[config.mk]
export PLATFORM = ihp-sg13g2
export DESIGN_NAME = mem_port_arbiter
export DESIGN_NICKNAME = d
export VERILOG_FILES = /design/src/rtl/mem_port_arbiter.sv
export SDC_FILE = /design/constraint.sdc
export NUM_CORES = 1
export LEC_CHECK = 0
export BUFFER_PORTS_ARGS = -buffer_cell sg13g2_buf_2
export CAP_MARGIN = 30
export CORE_ASPECT_RATIO = 2
export CORE_MARGIN = 20
export CORE_UTILIZATION = 25
export CTS_CLUSTER_SIZE = 4
export DETAILED_ROUTE_END_ITERATION = 6
export SLEW_MARGIN = 5
export SYNTH_ARGS = -nofsm -noshare
export SYNTH_HDL_FRONTEND = slang
export SYNTH_SLANG_ARGS = --single-unit
[constraint.sdc]
create_clock -name clk -period 2.3 [get_ports clk]
set_input_delay 0.115 -clock clk [delete_from_list [all_inputs] [get_ports clk]]
set_output_delay 0.115 -clock clk [all_outputs]
set_load 0.05 [all_outputs]
[src/rtl/mem_port_arbiter.sv]
// Shares one backing-memory port between icache refills and dcache refill/writeback.
// One transaction in flight; dcache wins ties unless icache has waited too long.
module mem_port_arbiter #(
    parameter int ADDR_WIDTH    = 32,
    parameter int DATA_WIDTH    = 128,
    parameter int MAX_DC_STREAK = 4
) (
    input  logic                  clk,
    input  logic                  reset,
    input  logic                  ic_req_valid,
    output logic                  ic_req_ready,
    input  logic [ADDR_WIDTH-1:0] ic_req_addr,
    output logic                  ic_resp_valid,
    output logic [DATA_WIDTH-1:0] ic_resp_data,
    input  logic                  dc_req_valid,
    output logic                  dc_req_ready,
    input  logic                  dc_req_rw,
    input  logic [ADDR_WIDTH-1:0] dc_req_addr,
    input  logic [DATA_WIDTH-1:0] dc_req_wdata,
    output logic                  dc_resp_valid,
    output logic [DATA_WIDTH-1:0] dc_resp_data,
    output logic                  mem_req_valid,
    input  logic                  mem_req_ready,
    output logic                  mem_req_rw,
    output logic [ADDR_WIDTH-1:0] mem_req_addr,
    output logic [DATA_WIDTH-1:0] mem_req_wdata,
    input  logic                  mem_resp_valid,
    input  logic [DATA_WIDTH-1:0] mem_resp_data,
    output logic                  busy,
    output logic                  err
);

    localparam int SW = $clog2(MAX_DC_STREAK) + 1;
    localparam logic [SW-1:0] STREAK_MAX = SW'(MAX_DC_STREAK);

    typedef enum logic [1:0] {
        IDLE      = 2'd0,
        ISSUE     = 2'd1,
        WAIT_RESP = 2'd2
    } state_e;

    state_e                state_q, state_d;
    logic                  owner_q, owner_d;
    logic                  rw_q, rw_d;
    logic [ADDR_WIDTH-1:0] addr_q, addr_d;
    logic [DATA_WIDTH-1:0] wdata_q, wdata_d;
    logic [SW-1:0]         streak_q, streak_d;
    logic                  ic_rv_q, ic_rv_d;
    logic                  dc_rv_q, dc_rv_d;
    logic [DATA_WIDTH-1:0] ic_rd_q, ic_rd_d;
    logic [DATA_WIDTH-1:0] dc_rd_q, dc_rd_d;
    logic                  err_q, err_d;
    logic                  busy_q;
    logic                  ic_gnt, dc_gnt;

    // Grants are combinational so the winner sees ready in the request cycle.
    always_comb begin
        ic_gnt = 1'b0;
        dc_gnt = 1'b0;
        if (!reset && state_q == IDLE) begin
            if (dc_req_valid && !(ic_req_valid && streak_q == STREAK_MAX))
                dc_gnt = 1'b1;
            else if (ic_req_valid)
                ic_gnt = 1'b1;
        end
    end

    always_comb begin
        state_d  = state_q;
        owner_d  = owner_q;
        rw_d     = rw_q;
        addr_d   = addr_q;
        wdata_d  = wdata_q;
        streak_d = streak_q;
        ic_rv_d  = 1'b0;
        dc_rv_d  = 1'b0;
        ic_rd_d  = ic_rd_q;
        dc_rd_d  = dc_rd_q;
        err_d    = err_q;
        unique case (state_q)
            IDLE: begin
                if (mem_resp_valid)
                    err_d = 1'b1;
                if (dc_gnt) begin
                    owner_d = 1'b1;
                    rw_d    = dc_req_rw;
                    addr_d  = dc_req_addr;
                    wdata_d = dc_req_wdata;
                    state_d = ISSUE;
                    if (!ic_req_valid)
                        streak_d = '0;
                    else if (streak_q != STREAK_MAX)
                        streak_d = streak_q + SW'(1);
                end else if (ic_gnt) begin
                    owner_d  = 1'b0;
                    rw_d     = 1'b0;
                    addr_d   = ic_req_addr;
                    wdata_d  = '0;
                    streak_d = '0;
                    state_d  = ISSUE;
                end
            end
            ISSUE: begin
                if (mem_resp_valid)
                    err_d = 1'b1;
                if (mem_req_ready)
                    state_d = rw_q ? IDLE : WAIT_RESP;
            end
            WAIT_RESP: begin
                if (mem_resp_valid) begin
                    if (owner_q) begin
                        dc_rv_d = 1'b1;
                        dc_rd_d = mem_resp_data;
                    end else begin
                        ic_rv_d = 1'b1;
                        ic_rd_d = mem_resp_data;
                    end
                    state_d = IDLE;
                end
            end
            default: state_d = IDLE;
        endcase
    end

    always_ff @(posedge clk) begin
        if (reset) begin
            state_q  <= IDLE;
            owner_q  <= 1'b0;
            rw_q     <= 1'b0;
            addr_q   <= '0;
            wdata_q  <= '0;
            streak_q <= '0;
            ic_rv_q  <= 1'b0;
            dc_rv_q  <= 1'b0;
            ic_rd_q  <= '0;
            dc_rd_q  <= '0;
            err_q    <= 1'b0;
            busy_q   <= 1'b0;
        end else begin
            state_q  <= state_d;
            owner_q  <= owner_d;
            rw_q     <= rw_d;
            addr_q   <= addr_d;
            wdata_q  <= wdata_d;
            streak_q <= streak_d;
            ic_rv_q  <= ic_rv_d;
            dc_rv_q  <= dc_rv_d;
            ic_rd_q  <= ic_rd_d;
            dc_rd_q  <= dc_rd_d;
            err_q    <= err_d;
            busy_q   <= (state_d != IDLE);
        end
    end

    assign ic_req_ready  = ic_gnt;
    assign dc_req_ready  = dc_gnt;
    assign ic_resp_valid = ic_rv_q;
    assign ic_resp_data  = ic_rd_q;
    assign dc_resp_valid = dc_rv_q;
    assign dc_resp_data  = dc_rd_q;
    assign mem_req_valid = (state_q == ISSUE);
    assign mem_req_rw    = rw_q;
    assign mem_req_addr  = addr_q;
    assign mem_req_wdata = wdata_q;
    assign busy          = busy_q;
    assign err           = err_q;

endmodule

# Word level (Yosys, flattened, before mapping)
# Cells that the tools add are included.
# W data, S select, Z words.
dict set report word_totals {
  regBits 427
  inputBits 327
  output_inout_bits 424
  elab_cells 60
}
dict set report classes {
  n_addsub 1
  eq_ne 5
  muxes 24
  bitwise 3
  reduce_logical 15
}
# op n
set ops {}
lappend ops {{$mux W128} 2}
lappend ops {{$mux W32} 2}
lappend ops {{$mux W3} 4}
lappend ops {{$mux W1} 10}
lappend ops {{$mux W2} 5}
lappend ops {{$reduce_and A3 Y1} 3}
lappend ops {{$pmux W2 S3} 1}
lappend ops {{$reduce_and A2 Y1} 2}
lappend ops {{$reduce_bool A2 Y1} 2}
lappend ops {{$add A3 B1 Y3 const B} 1}
lappend ops {{$eq A3 B3 Y1 const B} 1}
lappend ops {{$logic_and A1 B1 Y1} 3}
lappend ops {{$ne A3 B2 Y1 const B} 1}
lappend ops {{$ne A3 B3 Y1 const B} 1}
lappend ops {{$not A1 Y1} 3}
lappend ops {{$reduce_or A3 Y1} 1}
lappend ops {{$eq A2 B1 Y1 const B} 1}
lappend ops {{$eq A2 B2 Y1 const B} 1}
lappend ops {{$logic_not A1 Y1} 2}
lappend ops {{$logic_not A2 Y1} 1}
lappend ops {{$reduce_or A2 Y1} 1}

# Depth between registers and ports, before layout
# Gate-level depths: netlist of the first run.
dict set report logic_depth {
  depth_word 10
  ltp_mapped 9
  mapped_depth_nobuf 4
}

# Worst setup path before layout of the first run
# No wires, ideal clock.
dict set report synth_path {
  kind {reg-to-reg}
  startpoint {register state_q[0]}
  endpoint {register busy_q, in the netlist busy}
  t_arrival_ps 954
  required_time_ps 2184
  slack_ps 1230
  stages_incl_launch_ff 6
  path_buffers 1
  synth_period_minus_slack_ps 1070
  path_cell_list {dfrbpq_1 > buf_8 > nor2b_1 > nand3b_1 > a21oi_1 > or2_1}
}
dict set report synth_via {
  word_cells_on_any_way 12
  cone_classes {eq/ne: 2; mux: 7; reduce/logical: 3}
}
# element line_no
set synth_rtl {}
lappend synth_rtl {{from (decl)} 42} ;# state_e state_q, state_d;
lappend synth_rtl {{from (signal assigned)} 140} ;# state_q <= state_d;
lappend synth_rtl {{$eq A2 B1 Y1} -}
lappend synth_rtl {{via mem_req_valid} 22} ;# output logic mem_req_valid,
lappend synth_rtl {{$pmux W2 S3} 80} ;# unique case (state_q)
lappend synth_rtl {{$reduce_bool A2 Y1} 151} ;# busy_q <= (state_d != IDLE);
lappend synth_rtl {{to (signal assigned)} 151}
lappend synth_rtl {{to (decl)} 53} ;# logic busy_q;
# The timed path passes the listed nets, and every way through them passes these cells.
# A chain may end at the register's enable or synchronous reset.

# Worst setup path in the final report of the first run
dict set report layout_path {
  startpoint {register state_q[0]}
  endpoint {register addr_q[5], in the netlist mem_req_addr[5]}
}
dict set report layout_via {
  elab_chain_cells 5
  word_cells_on_any_way 7
  cone_classes {mux: 3; reduce/logical: 4}
}
# element line_no
set layout_lines {}
lappend layout_lines {{$logic_not A2 Y1 *} {60, 80}}
lappend layout_lines {{$logic_and A1 B1 Y1} 60} ;# if (!reset && state_q == IDLE) begin
lappend layout_lines {{$mux W1} 60}
lappend layout_lines {{$reduce_bool A2 Y1 (no line)} -}
lappend layout_lines {{$reduce_and A2 Y1 (no line)} -}
lappend layout_lines {{to (signal assigned)} 143} ;# addr_q <= addr_d;
lappend layout_lines {{to (decl)} 45} ;# logic [ADDR_WIDTH-1:0] addr_q, addr_d;
# Mark *: on every way between the ends. The rest lies on a longest branch, timed or not.

==> impl_metrics.json, run 1 <==
{
  "p_int_uw": 19300,
  "io_pins": 751,
  "syn_area_mm2": 0.0342,
  "fin_crit_ns": 2.08,
  "grt_overflow": 0,
  "drt_iter0_drc": 1398,
  "numCtsBuffers": 124,
  "initial_core_util_pct": 25.3,
  "die_area_mm2": 0.170,
  "placedInstanceArea_mm2": 0.0442,
  "worstPathMaxFanout": 8,
  "drv_fanout": 1,
  "htreeDepth": 4,
  "r2r_setup_slack_ns": 0.22,
  "tritoncts": "done",
  "cts_setup_buffers": 0,
  "worstPathRequired_ns": 2.52,
  "antenna_cells": 0,
  "p_sw_share_pct": 18.8,
  "rows": 137,
  "pwr-share-clk_pct": 47.3,
  "end_kind": "register",
  "cp.depth": 9,
  "nets": 4015,
  "cp_num_buf_inv": 5,
  "yosys-top-cells-area": "dfrbpq_1, nand2_1, a21oi_1, nand3_1, buf_2",
  "r2r_start": "state_q[0]$_SDFF_PP0_",
  "ys_seq_elements": 427,
  "r2r_cells": 9,
  "ys_types": 26,
  "cts_sinks": 427,
  "worst_pin_slew_ns": 0.383,
  "synth_area_per_cell_um2": 17.3,
  "crit_top_cell": "buf_1",
  "routed-wl-metal3_um": 59400,
  "finalCritPeriodShare_pct": 90.6,
  "powerDensity_mw_per_mm2": 430,
  "start_kind": "register",
  "viasPerCell": 5.51,
  "min_from": "dc_req_addr[29]",
  "hold_viol": 0,
  "final_cell_count_no_fill": 3692,
  "dpl.hpwl_um": 90600,
  "die_y_um": 563,
  "p_leak_uw": 5.49,
  "rr_endpoint": "mem_req_addr[5]$_SDFFE_PP0P_",
  "rsz0062_at_grt": "no",
  "path_delay_family": "buffers and inverters",
  "fin_tns_setup_ns": 0,
  "critPathArrivalTime_ns": 2.31,
  "crit_type": "reg2reg",
  "seqPwrFrac_pct": 44.1,
  "finalSetupViolations": 0,
  "outcome": "complete, but fails checks",
  "routedWlPerCell_um": 32.7,
  "drive_gt1_share_pct": 24.5,
  "slowest_delay_ns": 0.40,
  "antenna_found_initial": 0,
  "synth.top_cell.area_share_pct": 61.2,
  "clk_latency_ns": 0.35,
  "via_count": 20400,
  "die_x_um": 301,
  "cts_buffer_depth": 3,
  "maxCapViolCount": 0,
  "clk_pin_slew_ns": 0.02,
  "dp_cells": 3243,
  "report.final.slew_viol_count": 0,
  "area_growth_pct": 61.6,
  "finClkSkew_ns": 0.0211,
  "yosys.area.top_type": "dfrbpq_1",
  "port_buffers": 750,
  "whs_path_depth": 3,
  "dr.pass1.iters": 7,
  "ir_drop_v": 0.0125,
  "syn_inst": 1976,
  "fmax_ghz": 0.480,
  "hold_path.class": "in2reg",
  "combPwrFrac_pct": 8.5,
  "wl_metal4_um": 5830,
  "cts_resized": 0,
  "crit_chain": "buf_1, nor3_2, buf_1, buf_1, buf_1, a21oi_1, a221oi_1, nor3_1, dlygate4sd3_1",
  "crit_path_top_delay_cell": "dlygate4sd3_1",
  "p_sw_uw": 4460,
  "violations": "max-fanout violations",
  "metal2Wirelength_um": 55600,
  "clock-root-buffer": "buf_16",
  "seq_area_frac_synth_pct": 61.2,
  "final_antenna_net_count": 0,
  "grt_max_degree": 17,
  "yosys_warnings": 1,
  "slew_headroom_pct": 84.7,
  "totalWireLength_um": 121000,
  "final_area_mm2": 0.0552,
  "hold_end": "mem_req_addr[29]$_SDFFE_PP0P_",
  "fin_util_pct": 40.8,
  "track_usage_pct": 9.05,
  "core_area_mm2": 0.135,
  "post-route-drc-count": 0,
  "grt_pass1_vias": 20700,
  "place.gp.congestion": 0.642,
  "grt_pass1_wl_um": 172000,
  "nWellTaps": 0
}
-- how the worst max path moves through the flow --
stage / startpoint / end / slack (ns)
2_1_floorplan: state_q[0]$_SDFF_PP0_ / busy$_SDFF_PP0_ / 1.23
3_3_place_gp: state_q[1]$_SDFF_PP0_ / dc_resp_data[125]$_SDFFE_PP0P_ / 0.66
3_5_place_dp: state_q[1]$_SDFF_PP0_ / dc_resp_data[125]$_SDFFE_PP0P_ / 0.55
4_1_cts: state_q[0]$_SDFF_PP0_ / ic_req_ready / 0.33
5_1_grt: state_q[0]$_SDFF_PP0_ / mem_req_addr[5]$_SDFFE_PP0P_ / 0.11
6_report: state_q[0]$_SDFF_PP0_ / mem_req_addr[5]$_SDFFE_PP0P_ / 0.22
-- power by group through the flow --
stage               clock network (µW)  logic, µW  registers [µW]
floorplan                            0        561           10900
global placement                     0       1570           10500
detailed placement                   0       1580           10500
CTS                              11300       1960           10500
global route                     11600       2160           10500
finish                           11200       2030           10500
-- placed cells by master, fill, tap and decap left out, drive strengths merged --
cell type    count
nand3          130
a21oi          421
buf           1150
a221oi          30
nand3b           2
nand2b           4
and2             3
inv             35
nor4             6
nor3            66
dlygate4sd3    319
nand2          643
dfrbpq         427
tiehi          427
or3              1
nor2b            6
a21o             1
a22oi            2
o21ai            4
or2              3
nor2            12
-- registers in the layout (all words and copies together), names as in the netlist, 2 cells and up --
| name | count |
|---|---|
| dc_resp_data | 128 |
| ic_resp_data | 128 |
| mem_req_addr | 32 |
| mem_req_wdata | 128 |
| state_q | 2 |
| streak_q | 3 |
-- cells by family after synthesis --
group / after synthesis / synth area share (%)
buffers and inverters: 214 / 6.20
flip-flops: 427 / 61.2
other: 1 / 0.0212
AO/OA/AOI/OAI: 458 / 12.7
AND/OR/NAND/NOR: 876 / 19.9
-- final cells by class --
class	count	area, µm²
clock buffer	129	5850
clock inverter	1	5.44
fill	7905	80000
inverter	34	185
multi-input combinational	1334	11100
sequential	427	20900
tie	427	3100
timing repair buffer	1340	14000
-- Yosys cell counts --
cell and instances:
nand2_1 643, dfrbpq_1 427, a21oi_1 420, nand3_1 130, buf_2 67, nor3_1 65
buf_1 61, buf_4 38, inv_1 34, a221oi_1 30, buf_8 14, nor2_1 9
nor2b_1 6, nor4_1 6, nand2b_1 4, o21ai_1 4, and2_1 3, nor2_2 3
or2_1 3, a22oi_1 2, nand3b_1 2, a21o_1 1, a21oi_2 1, nor3_2 1
or3_1 1, tiehi 1
-- tightest hold or removal path, cell delays in order --
cell	delay [ns]
buf_2	0.06
nor3_1	0.11
nor4_1	0.07
-- repair_timing --
action,CTS,global route
setup endpoints to repair,0,0
endpoints found under the hold margin,418,0
hold buffers,319,0
-- stage by stage --
stage	power (µW)	worst slack, ns	hold WS (ns)
5_1_grt	24300	0.111	0.0127
4_1_cts	23700	0.333	0.00278
6_report	23800	0.215	0.0596
3_3_place_gp	12100	0.664	0.275
3_5_place_dp	12100	0.547	0.283
2_1_floorplan	11500	1.23	0.221
-- metal layers --
| metal | vias to the layer above | share of wire [%] | global-route usage (%) |
|---|---|---|---|
| Metal4 | 4 | 4.8 | 0.690 |
| Metal1 | 9981 | - | - |
| Metal2 | 9589 | 46 | 20.6 |
| Metal3 | 784 | 49 | 15.4 |
| Metal5 | - | 0.041 | 0 |
No activity file was read; power rests on OpenSTA's default activity.
==> run 2, diff against run 1 <==
- CORE_ASPECT_RATIO: 2 -> 0.6
- GPL_TIMING_DRIVEN: not set -> 0
==> run 2 against run 1 <==
The run still ends with max-fanout violations unresolved. Setup slack got worse by 0.20 ns. Clock-buffer cell count did not move. Critical path type is now in2reg. First-iteration DRC count fell by 5.9%. Fmax decreased by 8.7%. Sequential power about the same. Critical path depth grew 3. Largest power group unchanged. Flip-flop and latch count is the same. Register-to-register slack got worse by 0.09 ns. Critical endpoint is now mem_req_addr[1]$_SDFFE_PP0P_.
==> impl_metrics.json, run 2 (same netlist as run 1, synthesis figures left out) <==
{
  "outcome": "complete, but fails checks",
  "violations": "max-fanout violations",
  "clock-root-buffer": "buf_16",
  "ir_drop_v": 0.0107,
  "io_pins": 751,
  "grt_pass1_vias": 21500,
  "rows": 75,
  "viasPerCell": 5.55,
  "critPathArrivalTime_ns": 2.51,
  "final_area_mm2": 0.0564,
  "via_count": 21000,
  "report.final.slew_viol_count": 0,
  "hold_viol": 0,
  "post-route-drc-count": 0,
  "setup_slack_ns": 0.0160,
  "dp_cells": 3321,
  "slew_headroom_pct": 83.1,
  "r2r_start": "state_q[0]$_SDFF_PP0_",
  "r2r_cells": 11,
  "min_from": "ic_req_addr[30]",
  "powerDensity_mw_per_mm2": 424,
  "grt_pass1_wl_um": 191000,
  "p_int_uw": 19400,
  "numCtsBuffers": 124,
  "slowest_delay_ns": 0.41,
  "crit_path_top_delay_cell": "dlygate4sd3_1",
  "fin_tns_setup_ns": 0,
  "routedWlPerCell_um": 36.9,
  "r2r_setup_slack_ns": 0.13,
  "dpl.hpwl_um": 112000,
  "worstPathMaxFanout": 8,
  "maxCapViolCount": 0,
  "drv_fanout": 1,
  "cts_buffer_depth": 3,
  "clk_latency_ns": 0.35,
  "place.gp.congestion": 0.565,
  "htreeDepth": 4,
  "final_antenna_net_count": 0,
  "layout_common_cells": "buf_2, nand2_1, dfrbpq_1, tiehi, a21oi_1",
  "nWellTaps": 0,
  "multiInputGateArea_mm2": 0.0111,
  "seqPwrFrac_pct": 43.8,
  "timing.hold.ws_ns": 0.0803,
  "grt_max_degree": 17,
  "fmax_ghz": 0.438,
  "whs_path_depth": 3,
  "pre_cts_slack_ns": -0.147,
  "initial_core_util_pct": 25.3,
  "drive_gt1_share_pct": 26.7,
  "tritoncts": "done",
  "die_area_mm2": 0.169,
  "hold_path.class": "in2reg",
  "nFillCells": 8126,
  "worstPathRequired_ns": 2.53,
  "final_cell_count_no_fill": 3775,
  "nets": 4097,
  "port_buffers": 748,
  "area_growth_pct": 65.2,
  "rr_endpoint": "mem_req_wdata[53]$_SDFFE_PP0P_",
  "core_area_mm2": 0.135,
  "p_sw_uw": 4560,
  "hold_end": "mem_req_addr[30]$_SDFFE_PP0P_",
  "start_kind": "primary input",
  "p_leak_uw": 5.39,
  "die_x_um": 517,
  "worst_pin_slew_ns": 0.424,
  "drt_iter0_drc": 1315,
  "crit_type": "in2reg",
  "fin_crit_ns": 2.28,
  "dr.pass1.iters": 5,
  "finClkSkew_ns": 0.0103,
  "finalCritPeriodShare_pct": 99.3,
  "totalWireLength_um": 139000,
  "pwr-share-clk_pct": 47.0,
  "finalSetupViolations": 0,
  "cp_num_buf_inv": 8,
  "placedInstanceArea_mm2": 0.0453,
  "antenna_found_initial": 8,
  "p_sw_share_pct": 19.1,
  "crit_chain": "dlygate4sd3_1, buf_8, buf_1, nor2b_1, a21oi_2, buf_8, buf_2, buf_8, buf_1, a221oi_1, nor3_1, dlygate4sd3_1",
  "path_delay_family": "buffers and inverters",
  "track_usage_pct": 10.4,
  "cts_sinks": 427,
  "clk_pin_slew_ns": 0.02,
  "combPwrFrac_pct": 9.2,
  "grt_overflow": 0,
  "mostFrequentLayoutCell": "buf_2",
  "end_kind": "register",
  "crit_top_cell": "buf_8",
  "regArea_mm2": 0.0209,
  "die_y_um": 326,
  "rsz0062_at_grt": "no"
}
==> run 2: repair_timing <==
item                       4_1_cts  5_1_grt
hold endpoints to repair       419        0
gates cloned                     0        0
pin swaps                        0        1
setup buffers                    0        0
setup endpoints to repair        2       42
hold buffers                   323        0
resized for setup                2        4
==> run 2: stage by stage <==
| step | utilization, % | total power [µW] |
|---|---|---|
| after floorplan | - | 11500 |
| after global placement | 32.6 | 12200 |
| after detailed placement | 33.5 | 12300 |
| after CTS | 41.7 | 23900 |
| after global routing | 41.7 | 24500 |
| final | 41.7 | 23900 |
==> run 2: cell type report <==
cell class	count	share of cell area [%]
Buffer	180	3.42
Multi-Input combinational cell	1334	19.7
Tie cell	427	5.49
Timing Repair Buffer	1242	23.6
Sequential cell	427	37.1
Inverter	34	0.328
Clock buffer	129	10.4
Clock inverter	1	0.00964
Antenna cell	1	0.00964
==> run 2: how the worst max path moves through the flow <==
stage,startpoint,to,slack [ns],depth (start not counted)
after floorplan,state_q[0]$_SDFF_PP0_,busy$_SDFF_PP0_,1.23,5
after global placement,state_q[0]$_SDFF_PP0_,ic_resp_data[96]$_SDFFE_PP0P_,0.62,8
after detailed placement,state_q[1]$_SDFF_PP0_,ic_resp_data[96]$_SDFFE_PP0P_,-0.15,11
after CTS,state_q[1]$_SDFF_PP0_,ic_resp_data[96]$_SDFFE_PP0P_,0.00005,11
after global routing,state_q[0]$_SDFF_PP0_,mem_req_wdata[77]$_SDFFE_PP0P_,0.008,11
final,ic_req_valid,mem_req_addr[1]$_SDFFE_PP0P_,0.02,12
==> run 2: tightest hold or removal path: cells and delay by family <==
family / cells / cell delay [ns]
buffers and inverters: 1 / 0.05
AND/OR/NAND/NOR: 2 / 0.17
==> run 2: metal layers <==
layer	wire length, µm	track usage [%]	up-vias
Metal3	61700	17.1	763
Metal5	45	0	-
Metal2	71400	24.6	10100
Metal4	6260	0.536	8
Metal1	-	-	10100
==> run 2: power groups by stage <==
| stage | combinational (µW) | clock [µW] | sequential [µW] |
|---|---|---|---|
| final | 2200 | 11200 | 10500 |
| after global routing | 2330 | 11600 | 10500 |
| after CTS | 2150 | 11300 | 10500 |
| after detailed placement | 1750 | 0 | 10500 |
| after global placement | 1640 | 0 | 10500 |
| after floorplan | 561 | 0 | 10900 |
==> run 3, diff against run 2 <==
- CORE_UTILIZATION: 25 -> 35
==> run 3 against run 2 <==
The run still ends with max-fanout violations unresolved. Sequential power about the same. Setup slack improved by 0.20 ns. Power down 0.44%. Sequential share of layout area is 0.096 points higher. Non-clock buffer count fell by 8. Critical endpoint is now ic_resp_data[38]$_SDFFE_PP0P_.
==> impl_metrics.json, run 3 (same netlist as run 1, synthesis figures left out) <==
{
  "crit_top_cell": "buf_1",
  "die_x_um": 443,
  "via_count": 21200,
  "drv_fanout": 1,
  "io_pins": 751,
  "nets": 4089,
  "p_leak_uw": 2.97,
  "path_delay_family": "buffers and inverters",
  "dr.pass1.iters": 5,
  "core_area_mm2": 0.0960,
  "dpl.hpwl_um": 104000,
  "hold_path.class": "in2reg",
  "final_area_mm2": 0.0563,
  "crit_type": "reg2reg",
  "worstPathRequired_ns": 2.48,
  "placedInstanceArea_mm2": 0.0453,
  "clk_pin_slew_ns": 0.02,
  "antenna_found_initial": 0,
  "crit_path_top_delay_cell": "buf_1",
  "fin_tns_setup_ns": 0,
  "tritoncts": "done",
  "hold_viol": 0,
  "die_area_mm2": 0.125,
  "routedWlPerCell_um": 34.4,
  "post-route-drc-count": 0,
  "grt_pass1_wl_um": 181000,
  "final_antenna_net_count": 0,
  "drt_iter0_drc": 1670,
  "pre_cts_slack_ns": 0.239,
  "report.final.slew_viol_count": 0,
  "clock-root-buffer": "buf_16",
  "ir_drop_v": 0.00925,
  "grt_overflow": 0,
  "slowest_delay_ns": 0.31,
  "cts_sinks": 427,
  "nWellTaps": 0,
  "outcome": "complete, but fails checks",
  "antenna_cells": 0,
  "htreeDepth": 4,
  "fmax_ghz": 0.480,
  "rsz0062_at_grt": "no",
  "violations": "max-fanout violations",
  "cts_setup_buffers": 0,
  "slew_headroom_pct": 84.8,
  "mostFrequentLayoutCell": "buf_2",
  "port_buffers": 748,
  "clk_latency_ns": 0.34,
  "place.gp.congestion": 0.558,
  "powerDensity_mw_per_mm2": 423,
  "grt_pass1_vias": 21600,
  "crit_chain": "buf_8, buf_1, nand3b_1, buf_2, nand2b_1, buf_2, buf_8, buf_1, buf_4, buf_1, nand2_1, a21oi_1",
  "cp_num_buf_inv": 8,
  "worstPathMaxFanout": 8,
  "setup_slack_ns": 0.218,
  "finalCritPeriodShare_pct": 90.5,
  "initial_core_util_pct": 35.6,
  "viasPerCell": 5.62,
  "totalWireLength_um": 130000,
  "finalSetupViolations": 0,
  "layout_common_cells": "buf_2, nand2_1, dfrbpq_1, tiehi, a21oi_1",
  "finClkSkew_ns": 0.0125,
  "critPathArrivalTime_ns": 2.27,
  "start_kind": "register",
  "maxCapViolCount": 0,
  "drive_gt1_share_pct": 26.6,
  "track_usage_pct": 13.0,
  "end_kind": "register",
  "die_y_um": 282,
  "rows": 63,
  "area_growth_pct": 64.7,
  "cts_buffer_depth": 3,
  "fin_crit_ns": 2.08,
  "worst_pin_slew_ns": 0.381,
  "grt_max_degree": 17,
  "numCtsBuffers": 124
}
run 3: through the flow:
stage               instances  util (%)  total power [µW]  hold slack, ns
floorplan                2402         -             11500           0.221
finish                   3766      58.6             23800          0.0502
detailed placement       3321      47.2             12200           0.288
global placement         3150      45.9             12100           0.288
CTS                      3766      58.6             23800         0.00293
global route             3766      58.6             24300         0.00590
run 3: power breakdown:
part	switching, µW	internal (µW)
Sequential	85.9	10400
Combinational	1280	851
Clock	3090	8100
run 3: final timing paths:
kind | from | endpoint | slack (ns) | cells after the start
max | state_q[0]$_SDFF_PP0_ | ic_resp_data[38]$_SDFFE_PP0P_ | 0.22 | 12
min | ic_req_addr[14] | mem_req_addr[14]$_SDFFE_PP0P_ | 0.05 | 3
max reg2reg | state_q[0]$_SDFF_PP0_ | ic_resp_data[38]$_SDFFE_PP0P_ | 0.22 | 12
min reg2reg | ic_resp_data[13]$_SDFFE_PP0P_ | ic_resp_data[13]$_SDFFE_PP0P_ | 0.29 | 2
run 3: final cells by class:
cell class              count  area [µm²]
repair buffers           1234       13200
fillers                  4941       39700
tie cells                 427        3100
flip-flops and latches    427       20900
plain buffers             180        1930
multi-input cells        1334       11100
clock inverters             1        5.44
inverters                  34         185
clock buffers             129        5850
run 3: repair_timing:
action	CTS	global route
setup endpoints to repair	0	1
hold buffers	315	0
hold endpoints to repair	418	0
resized for setup	0	1
run 3: metal layers:
metal	vias up	wire [µm]	track usage, %
Metal1	10100	-	-
Metal2	10200	67000	31.9
Metal3	860	54400	20.3
Metal4	24	8040	1.15
Metal5	-	186	0
run 3: worst register-to-register path, stage by stage, from the launching register on:
cell      delay (ns)
dfrbpq_1        0.19
buf_8           0.08
buf_1           0.16
nand3b_1        0.15
buf_2           0.13
nand2b_1        0.08
buf_2           0.10
buf_8           0.10
buf_1           0.31
buf_4           0.21
buf_1           0.19
nand2_1         0.12
a21oi_1         0.13
